$ cat config.mk
export PLATFORM = ihp-sg13g2
export DESIGN_NAME = debounce_bank_ctrl
export DESIGN_NICKNAME = d
export VERILOG_FILES = /design/src/rtl/debounce_pkg.sv /design/src/rtl/db_tick_gen.sv /design/src/rtl/debounce_bank_ctrl.sv
export SDC_FILE = /design/constraint.sdc
export NUM_CORES = 1
export LEC_CHECK = 0
export BUFFER_PORTS_ARGS = -buffer_cell sg13g2_buf_2
export CAP_MARGIN = 10
export CORE_ASPECT_RATIO = 1.1
export CORE_MARGIN = 17
export CORE_UTILIZATION = 54
export DETAILED_ROUTE_END_ITERATION = 12
export PLACE_DENSITY = 0.77
export SYNTH_ARGS = -nofsm -noshare
export SYNTH_HDL_FRONTEND = slang
export SYNTH_HIERARCHICAL = 1
export SYNTH_SLANG_ARGS = --single-unit
$ cat constraint.sdc
create_clock -name clk -period 1.26 [get_ports clk]
set_input_delay 0.252 -clock clk [delete_from_list [all_inputs] [get_ports clk]]
set_output_delay 0.252 -clock clk [all_outputs]
set_load 0.005 [all_outputs]
$ cat src/rtl/debounce_pkg.sv
// Shared types and default constants for the debounce bank.
package debounce_pkg;
  typedef enum logic {STABLE = 1'b0, WAIT = 1'b1} ch_state_t;

  localparam int DEF_TICK_M       = 1_000_000;
  localparam int DEF_STABLE_TICKS = 3;
endpackage

$ cat src/rtl/db_tick_gen.sv
// Free-running mod-M counter; tick pulses for one cycle at count M-1.
module db_tick_gen #(
  parameter int M = 10
) (
  input  logic clk,
  input  logic reset,
  output logic tick
);
  localparam int            W    = (M > 1) ? $clog2(M) : 1;
  localparam logic [W-1:0]  LAST = W'(M - 1);

  logic [W-1:0] cnt_q, cnt_d;

  // next count: wrap to 0 after M-1
  always_comb begin
    cnt_d = (cnt_q == LAST) ? '0 : cnt_q + W'(1);
  end

  // count register
  always_ff @(posedge clk) begin
    if (reset) cnt_q <= '0;
    else       cnt_q <= cnt_d;
  end

  assign tick = (cnt_q == LAST);
endmodule

$ cat src/rtl/debounce_bank_ctrl.sv
// Bank of tick-based switch debouncers with a round-robin edge-event queue.
module debounce_bank_ctrl
  import debounce_pkg::*;
#(
  parameter int N_CH         = 4,
  parameter int TICK_M       = DEF_TICK_M,
  parameter int STABLE_TICKS = DEF_STABLE_TICKS
) (
  input  logic                      clk,
  input  logic                      reset,
  input  logic [N_CH-1:0]           sw,
  output logic [N_CH-1:0]           db,
  output logic                      evt_valid,
  output logic [$clog2(N_CH)-1:0]   evt_ch,
  output logic                      evt_rise,
  input  logic                      evt_ack,
  output logic                      overrun
);
  localparam int                CH_W     = $clog2(N_CH);
  localparam int                CNT_W    = $clog2(STABLE_TICKS + 1);
  localparam logic [CNT_W-1:0]  CNT_LAST = CNT_W'(STABLE_TICKS - 1);
  localparam logic [CH_W-1:0]   CH_LAST  = CH_W'(N_CH - 1);

  logic              tick;
  logic [N_CH-1:0]   sync1_q, sw_s_q;
  logic [N_CH-1:0]   db_q, db_nxt, accept;
  logic [N_CH-1:0]   pending_q, pending_d, dir_q, dir_d, clr;
  logic              evt_valid_q, evt_valid_d, evt_rise_q, evt_rise_d;
  logic              overrun_q, overrun_d, found;
  logic [CH_W-1:0]   evt_ch_q, evt_ch_d, rr_q, rr_d, gnt_ch, cand;

  db_tick_gen #(.M(TICK_M)) u_tick (.clk(clk), .reset(reset), .tick(tick));

  // two-flop synchronizer on the raw switch levels
  always_ff @(posedge clk) begin
    if (reset) begin
      sync1_q <= '0;
      sw_s_q  <= '0;
    end else begin
      sync1_q <= sw;
      sw_s_q  <= sync1_q;
    end
  end

  for (genvar c = 0; c < N_CH; c++) begin : g_ch
    ch_state_t        state_q, state_d;
    logic [CNT_W-1:0] cnt_q, cnt_d;
    logic             db_bit_q, db_d, acc;

    // per-channel debounce FSM: a changed level must survive STABLE_TICKS ticks
    always_comb begin
      state_d = state_q;
      cnt_d   = cnt_q;
      db_d    = db_bit_q;
      acc     = 1'b0;
      case (state_q)
        STABLE: if (sw_s_q[c] != db_bit_q) begin
          state_d = WAIT;
          cnt_d   = '0;
        end
        WAIT: if (sw_s_q[c] == db_bit_q) begin
          state_d = STABLE;
          cnt_d   = '0;
        end else if (tick) begin
          if (cnt_q == CNT_LAST) begin
            state_d = STABLE;
            cnt_d   = '0;
            db_d    = ~db_bit_q;
            acc     = 1'b1;
          end else begin
            cnt_d = cnt_q + CNT_W'(1);
          end
        end
        default: state_d = STABLE;
      endcase
    end

    // per-channel state registers
    always_ff @(posedge clk) begin
      if (reset) begin
        state_q  <= STABLE;
        cnt_q    <= '0;
        db_bit_q <= 1'b0;
      end else begin
        state_q  <= state_d;
        cnt_q    <= cnt_d;
        db_bit_q <= db_d;
      end
    end

    assign db_q[c]   = db_bit_q;
    assign db_nxt[c] = db_d;
    assign accept[c] = acc;
  end

  // round-robin pick of the first pending channel at or above rr_q
  always_comb begin
    found  = 1'b0;
    gnt_ch = '0;
    cand   = '0;
    for (int i = 0; i < N_CH; i++) begin
      cand = CH_W'((int'(rr_q) + i) % N_CH);
      if (!found && pending_q[cand]) begin
        found  = 1'b1;
        gnt_ch = cand;
      end
    end
  end

  // event handshake, pending/dir bookkeeping; a fresh acceptance beats a grant clear
  always_comb begin
    evt_valid_d = evt_valid_q;
    evt_ch_d    = evt_ch_q;
    evt_rise_d  = evt_rise_q;
    rr_d        = rr_q;
    clr         = '0;
    if (!evt_valid_q) begin
      if (found) begin
        evt_valid_d  = 1'b1;
        evt_ch_d     = gnt_ch;
        evt_rise_d   = dir_q[gnt_ch];
        clr[gnt_ch]  = 1'b1;
      end
    end else if (evt_ack) begin
      evt_valid_d = 1'b0;
      rr_d        = (evt_ch_q == CH_LAST) ? '0 : evt_ch_q + CH_W'(1);
    end
    pending_d = (pending_q & ~clr) | accept;
    dir_d     = (dir_q & ~accept) | (db_nxt & accept);
    // an event still waiting (not being granted right now) gets overwritten
    overrun_d = overrun_q | (|(accept & pending_q & ~clr));
  end

  // arbiter and event registers
  always_ff @(posedge clk) begin
    if (reset) begin
      pending_q   <= '0;
      dir_q       <= '0;
      rr_q        <= '0;
      evt_valid_q <= 1'b0;
      evt_ch_q    <= '0;
      evt_rise_q  <= 1'b0;
      overrun_q   <= 1'b0;
    end else begin
      pending_q   <= pending_d;
      dir_q       <= dir_d;
      rr_q        <= rr_d;
      evt_valid_q <= evt_valid_d;
      evt_ch_q    <= evt_ch_d;
      evt_rise_q  <= evt_rise_d;
      overrun_q   <= overrun_d;
    end
  end

  assign db        = db_q;
  assign evt_valid = evt_valid_q;
  assign evt_ch    = evt_ch_q;
  assign evt_rise  = evt_rise_q;
  assign overrun   = overrun_q;
endmodule

==> results of run 1 <==
worst min-delay path by stage:
stage | start | end | slack [ns] | depth (start not counted)
2_1_floorplan | sync1_q[0]$_SDFF_PP0_ | sw_s_q[0]$_SDFF_PP0_ | 0.25 | 1
3_3_place_gp | sync1_q[0]$_SDFF_PP0_ | sw_s_q[0]$_SDFF_PP0_ | 0.25 | 1
3_5_place_dp | sync1_q[2]$_SDFF_PP0_ | sw_s_q[2]$_SDFF_PP0_ | 0.25 | 1
4_1_cts | sw[3] | sync1_q[3]$_SDFF_PP0_ | 0.05 | 2
5_1_grt | sw[0] | sync1_q[0]$_SDFF_PP0_ | 0.04 | 2
6_report | sw[1] | sync1_q[1]$_SDFF_PP0_ | 0.07 | 2
routing by layer:
metal,wire [um],vias up,track usage
Metal5,0,-,0
Metal4,391,0,0
Metal3,3735,77,0.1074
Metal2,5051,1169,0.1974
Metal1,-,1431,-
power groups by stage:
stage                     combinational [mW]  clock (mW)  sequential [mW]
after floorplan                       0.0679           0             2.60
after global placement                0.0914           0             2.60
after CTS                             0.0936        1.65             2.58
final                                 0.0980        1.62             2.58
after global routing                   0.112        1.77             2.58
after detailed placement              0.0926           0             2.60
worst register-to-register path, stage delays in order (launching register included):
cell	delay, ns
dfrbpq_2	0.19
and4_2	0.19
nand4_1	0.14
nor2_2	0.11
buf_2	0.13
nand2_2	0.07
nor3_2	0.13
a21oi_2	0.09
o21ai_1	0.09
and2_1	0.09
metrics by stage:
step	util	hold slack [ns]	total power, mW
finish	0.7116	0.06895	4.298
global route	0.7116	0.03669	4.460
CTS	0.7013	0.05488	4.320
detailed placement	0.6417	0.2495	2.696
global placement	0.6417	0.2497	2.693
floorplan	-	0.2464	2.670
layout by cell type (no fill, tap or decap), types with 2 or more instances in the layout:
master     n
a21o_1     5
a21oi_1   21
a21oi_2    6
a221oi_1   5
a22oi_1    7
and2_1    10
and3_1     3
and4_1     2
and4_2     2
buf_1     66
buf_2     23
buf_8     17
dfrbpq_1  57
dfrbpq_2   2
inv_1     24
mux2_1     2
nand2_1   14
nand2_2    3
nand2b_1  10
nand3_1    9
nand3b_1   4
nand4_1   11
nor2_1    45
nor2_2     2
nor2b_1   15
nor3_1     7
nor3_2     5
nor4_1     4
nor4_2     2
o21ai_1   18
or2_1      3
tiehi     59
xnor2_1   14
xor2_1     8
logic make-up (layout without fill, tap and decap cells):
kind of cell,count (synthesis),after routing,synth area share
AO/OA/AOI/OAI,62,62,0.1122
XOR/XNOR,22,22,0.05676
other,2,59,0.002580
flip-flops,59,59,0.5137
AND/OR/NAND/NOR,154,154,0.2474
multiplexers,2,2,0.006450
buffers and inverters,38,133,0.06095
timing repair:
| item | CTS | global route |
|---|---|---|
| gates resized for setup | 8 | 16 |
| setup endpoints to repair | 20 | 35 |
| setup buffers | 8 | 5 |
| pin swaps | 6 | 17 |
| hold endpoints to repair | 0 | 0 |
final cells by class:
cell class,instances,area (um^2)
Clock buffer,27,464.5
Clock inverter,5,27.22
Fill cell,478,2854
Inverter,21,128.8
Multi-Input combinational cell,240,2460
Sequential cell,59,2894
Tie cell,59,428.2
Timing Repair Buffer,80,638.7
flip-flops by register name, summed over array words and instances (netlist names):
register / cells
u_tick/cnt_q: 20
rr_q: 2
sync1_q: 4
evt_valid: 1
pending_q: 4
g_ch.db_bit_q: 4
evt_ch: 2
dir_q: 4
g_ch.state_q: 4
overrun: 1
evt_rise: 1
g_ch.cnt_q: 8
sw_s_q: 4
==> flow_metrics.py, run 1 <==
metrics = {
    "synth": {
        "synth_area_leaders": "dfrbpq_1 51%, nor2_1 6.1%, a21oi_1 4.0%, xnor2_1 3.6%, o21ai_1 2.9%",
        "post_synth_inst_count": 339,
        "yosysTopAreaCell": "dfrbpq_1",
        "synth.avg_cell_area_um2": 16.60,
        "synth_top_cell_area_share": 0.5137,
        "yosysSeqAreaShare": 0.5137,
        "ys_top_cells_by_count": "59 x dfrbpq_1, 47 x nor2_1, 25 x a21oi_1, 19 x inv_1, 18 x o21ai_1",
        "synthFlopType": "dfrbpq_1",
        "ys_warn_count": 4,
        "synth_seq_cells": 59,
        "synth_cell_types": 37,
        "yosysMostFrequentCell": "dfrbpq_1",
        "netlist_area_mm2": 0.005626,
    },
    "floorplanning": {
        "well_tap_count": 0,
        "coreArea_mm2": 0.009896,
        "fp.dieH_um": 141.1,
        "boundaryPins": 16,
        "dieArea_mm2": 0.01852,
        "fp.dieW_um": 131.3,
        "start_util": 0.5686,
        "fp-row-count": 27,
    },
    "power_and_ir_drop": {
        "clockPowerShare": 0.377,
        "swShare": 0.1493,
        "combPwrFrac": 0.023,
        "power.switching_uw": 641.7,
        "intPower_mw": 3.656,
        "peakVddDrop_mv": 6.947,
        "p_seq_frac": 0.600,
        "powerDensity_mw_per_mm2": 610.4,
        "p_leak_nw": 214.0,
    },
    "drt": {
        "drc_errors": 0,
        "drtPass1Iterations": 4,
        "via_count": 2677,
        "initialDrtViolationCount": 181,
        "via_per_inst": 5.452,
        "wirelength_mm": 9.178,
        "detail_route.wl_per_cell_um": 18.69,
        "ant_nets": 0,
    },
    "worst_setup_path": {
        "cpPeakStageDelay_ns": 0.19,
        "cp_top_family": "simple AND/OR/NAND/NOR gates",
        "r2r_slack_ns": -0.09,
        "reg2reg_to": "dir_q[3]$_SDFF_PP0_",
        "startpoint_type": "flop",
        "worstSetupPathType": "flop to flop",
        "crit_end": "dir_q[3]$_SDFF_PP0_",
        "cp_num_buf_inv": 1,
        "worstPathArrival_ns": 1.57,
        "path_max_fanout": 4,
        "timing.rr.start": "u_tick/cnt_q[0]$_SDFF_PP0_",
        "path_cells": "and4_2, nand4_1, nor2_2, buf_2, nand2_2, nor3_2, a21oi_2, o21ai_1, and2_1",
        "reg2regPathDepth": 9,
        "cp.required_ns": 1.48,
        "slowest_stage": "dfrbpq_2",
        "startpoint": "u_tick/cnt_q[0]$_SDFF_PP0_",
        "cp-end-kind": "flop",
        "cp_num_cells": 9,
    },
    "clocking": {
        "cts_buffer_depth": 2,
        "cts-htree-levels": 4,
        "cts_buffers": 17,
        "clock_sinks": 59,
        "clk_pin_slew_worst_paths_ns": 0.03,
        "hold_buffers": 0,
        "insertion_delay_ns": 0.33,
        "cts_tree": "done",
        "cts-root-buf": "buf_4",
    },
    "finish": {
        "diodes": 0,
        "fin_area_mm2": 0.007042,
        "layout.nets": 485,
        "layout-drive-gt1-share": 0.1344,
        "final_cells": 491,
        "area_growth_pct": 25.15,
    },
    "global_routing": {
        "grt_start_max_net_pins": 17,
        "grt_pass1_vias": 2634,
        "grt_remaining_overflow": 0,
        "gr-usage-all-layers": 0.07311,
        "antenna_found_initial": 0,
        "grt_pass1_wl_mm": 15.15,
    },
    "sta": {
        "setup_slack_ns": -0.08762,
        "drv_slew": 0,
        "fin_skew_ns": 0.002989,
        "setup_viol": 21,
        "min_period_ns": 1.348,
        "hold_violations": 0,
        "max_freq_ghz": 0.7420,
        "min_period_over_period": 1.070,
        "rsz0062_at_grt": "yes",
        "maxSlewHeadroom": 0.8754,
        "drv_fanout": 1,
        "tightest_slew_ns": 0.3125,
        "setup-tns-final_ns": -0.9253,
    },
    "place": {
        "detailed_place_hpwl_mm": 6.681,
        "gp_congestion": 0.4624,
        "dpl-instance-area_mm2": 0.006350,
        "port_buffers": 15,
        "dp_slack_ns": -0.1204,
        "dp.cells": 446,
    },
    "hold_path": {
        "hold_path_class": "input pin to flop",
    },
    "outcome": {
        "violations": "max-fanout violations, negative setup slack",
        "status": "finished, violations left",
    },
    "run": {
        "drv_cap": 0,
    },
}
No activity file was read; power rests on OpenSTA's default activity.
==> run 2, diff against run 1 <==
--- a/config.mk
+++ b/config.mk
@@ -14,5 +14,4 @@
 export PLACE_DENSITY = 0.77
 export SYNTH_ARGS = -nofsm -noshare
 export SYNTH_HDL_FRONTEND = slang
-export SYNTH_HIERARCHICAL = 1
 export SYNTH_SLANG_ARGS = --single-unit
==> flow_metrics.py, run 2 <==
metrics = {
    "outcome": {
        "status": "finished, violations left",
        "violations": "max-fanout violations, negative setup slack",
    },
    "global_routing": {
        "grt_pass1_wl_mm": 13.49,
        "gr-usage-all-layers": 0.06724,
        "grtUsagemetal3": 0.1006,
        "metal4_usage": 0,
        "top_usage_layer": "Metal2",
        "grt_remaining_overflow": 0,
        "grt_pass1_vias": 2381,
        "metal2_usage": 0.1752,
        "grt_start_max_net_pins": 17,
        "antenna_found_initial": 0,
    },
    "power_and_ir_drop": {
        "peakVddDrop_mv": 4.430,
        "powerDensity_mw_per_mm2": 627.9,
        "p_leak_nw": 212.5,
    },
    "synth": {
        "synth_top_cell_area_share": 0.5333,
        "ys_warn_count": 1,
        "synth_seq_cells": 59,
        "post_synth_inst_count": 318,
        "ys_top_cells_by_count": "59 x dfrbpq_1, 33 x nor2_1, 29 x a21oi_1, 25 x nand2_1, 17 x nand2b_1",
        "yosysMostFrequentCell": "dfrbpq_1",
        "yosysSeqAreaShare": 0.5333,
        "synth_area_leaders": "dfrbpq_1 53%, a21oi_1 4.9%, nor2_1 4.4%, nand2_1 3.3%, xnor2_1 2.9%",
        "synth.avg_cell_area_um2": 17.04,
        "synthFlopType": "dfrbpq_1",
        "yosysTopAreaCell": "dfrbpq_1",
        "synth_cell_types": 36,
        "netlist_area_mm2": 0.005420,
    },
    "worst_setup_path": {
        "cpPeakStageDelay_ns": 0.25,
        "path_cells": "nor2b_2, nand4_1, or3_1, buf_4, nor2_2, mux2_1, and2_1",
        "cp-end-kind": "flop",
        "startpoint": "u_tick.cnt_q[9]$_SDFF_PP0_",
        "reg2reg_to": "g_ch[3].db_bit_q$_SDFF_PP0_",
        "path_max_fanout": 7,
        "reg2regPathDepth": 7,
        "worstPathArrival_ns": 1.51,
        "worstSetupPathType": "flop to flop",
        "timing.rr.start": "u_tick.cnt_q[9]$_SDFF_PP0_",
        "crit_end": "g_ch[3].db_bit_q$_SDFF_PP0_",
        "cp.required_ns": 1.48,
        "slowest_stage": "or3_1",
        "startpoint_type": "flop",
        "r2r_slack_ns": -0.03,
    },
    "sta": {
        "maxSlewHeadroom": 0.9084,
        "min_period_over_period": 1.021,
        "hold_violations": 0,
        "drv_fanout": 1,
        "fin_skew_ns": 0.005978,
        "tightest_slew_ns": 0.2296,
        "setup_slack_ns": -0.02645,
        "rsz0062_at_grt": "yes",
        "max_freq_ghz": 0.7773,
        "drv_slew": 0,
        "min_period_ns": 1.286,
        "setup_viol": 3,
    },
    "drt": {
        "ant_nets": 0,
        "via_per_inst": 5.107,
        "via_count": 2344,
        "drc_errors": 0,
        "initialDrtViolationCount": 134,
        "wirelength_mm": 8.218,
        "detail_route.wl_per_cell_um": 17.90,
        "drtPass1Iterations": 4,
    },
    "floorplanning": {
        "start_util": 0.5587,
        "well_tap_count": 0,
        "fp.dieH_um": 139.1,
        "boundaryPins": 16,
        "fp.dieW_um": 129.5,
        "dieArea_mm2": 0.01801,
        "fp-row-count": 27,
        "coreArea_mm2": 0.009700,
    },
    "finish": {
        "final_cells": 459,
        "top_regs": "u_tick.cnt_q (20), g_ch.cnt_q (8)",
        "layout-drive-gt1-share": 0.1460,
        "final_cell_mix": "59 x tiehi, 55 x dfrbpq_1, 46 x buf_1",
        "largest_register": "u_tick.cnt_q",
        "area_growth_pct": 25.54,
        "diodes": 0,
        "final_common_cell": "tiehi",
        "fin_area_mm2": 0.006804,
        "largest_reg_flops": 20,
        "layout.nets": 453,
    },
    "clocking": {
        "clock_sinks": 59,
        "cts_buffer_depth": 2,
        "cts-htree-levels": 4,
        "cts_buffers": 17,
        "clk_pin_slew_worst_paths_ns": 0.03,
        "cts-root-buf": "buf_4",
        "insertion_delay_ns": 0.33,
        "cts_tree": "done",
    },
    "place": {
        "port_buffers": 15,
        "dpl-instance-area_mm2": 0.006147,
        "dp_slack_ns": -0.05145,
        "gp_congestion": 0.4577,
        "detailed_place_hpwl_mm": 6.210,
        "dp.cells": 417,
    },
    "hold_path": {
        "hold_path_class": "input pin to flop",
    },
    "run": {
        "drv_cap": 0,
    },
}
## run 2: worst min-delay path by stage
stage | slack (ns) | end | depth (start not counted) | startpoint
2_1_floorplan | 0.25 | sw_s_q[0]$_SDFF_PP0_ | 1 | sync1_q[0]$_SDFF_PP0_
3_3_place_gp | 0.25 | sw_s_q[0]$_SDFF_PP0_ | 1 | sync1_q[0]$_SDFF_PP0_
3_5_place_dp | 0.25 | sw_s_q[1]$_SDFF_PP0_ | 1 | sync1_q[1]$_SDFF_PP0_
4_1_cts | 0.06 | sync1_q[0]$_SDFF_PP0_ | 2 | sw[0]
5_1_grt | 0.04 | sync1_q[2]$_SDFF_PP0_ | 2 | sw[2]
6_report | 0.07 | sync1_q[2]$_SDFF_PP0_ | 2 | sw[2]
## run 2: final cells by class
cell class | instances | area, um^2
Fill cell | 472 | 2896
Clock buffer | 27 | 464.5
Multi-Input combinational cell | 230 | 2339
Timing Repair Buffer | 63 | 560.7
Tie cell | 59 | 428.2
Sequential cell | 59 | 2898
Clock inverter | 5 | 27.22
Inverter | 16 | 87.09
## run 2: cells by family (layout without fill, tap and decap cells)
group,Yosys count,in the layout,synth area share
flops,59,59,0.5333
other cells,1,59,0.001339
buf+inv,28,111,0.04252
xor+xnor,22,22,0.05892
simple gates,154,154,0.2585
mux,4,4,0.01707
compound gates,50,50,0.08836
## run 2: repair_timing
item	4_1_cts	5_1_grt
setup endpoints to repair	9	24
setup buffers	1	9
hold buffers	0	0
pin swaps	3	19
resized for setup	3	20
## run 2: per-stage QoR
step | hold slack (ns) | total power [mW] | TNS [ns] | util
2_1_floorplan | 0.2464 | 2.648 | 0 | -
3_3_place_gp | 0.2475 | 2.677 | 0 | 0.6337
3_5_place_dp | 0.2497 | 2.679 | -0.1133 | 0.6337
4_1_cts | 0.06105 | 4.292 | -0.02124 | 0.6859
5_1_grt | 0.04232 | 4.408 | -1.355 | 0.7015
6_report | 0.07198 | 4.272 | -0.07225 | 0.7015
## run 2: routing by layer
layer   wire (um)  share of wire
Metal4         67         0.0082
Metal2       4894           0.60
Metal3       3257           0.40
Metal5          0              0
## run 2: worst max-delay path, delay by kind of cell (launching register included)
kind,cells,cell delay (ns)
simple gates,5,0.68
flops,1,0.18
mux,1,0.18
buf+inv,1,0.13
## run 2: where the power goes
part	switching, mW	internal, mW	total (mW)
Sequential	0.00743	2.56	2.57
Combinational	0.0581	0.0342	0.0923
Clock	0.558	1.06	1.61
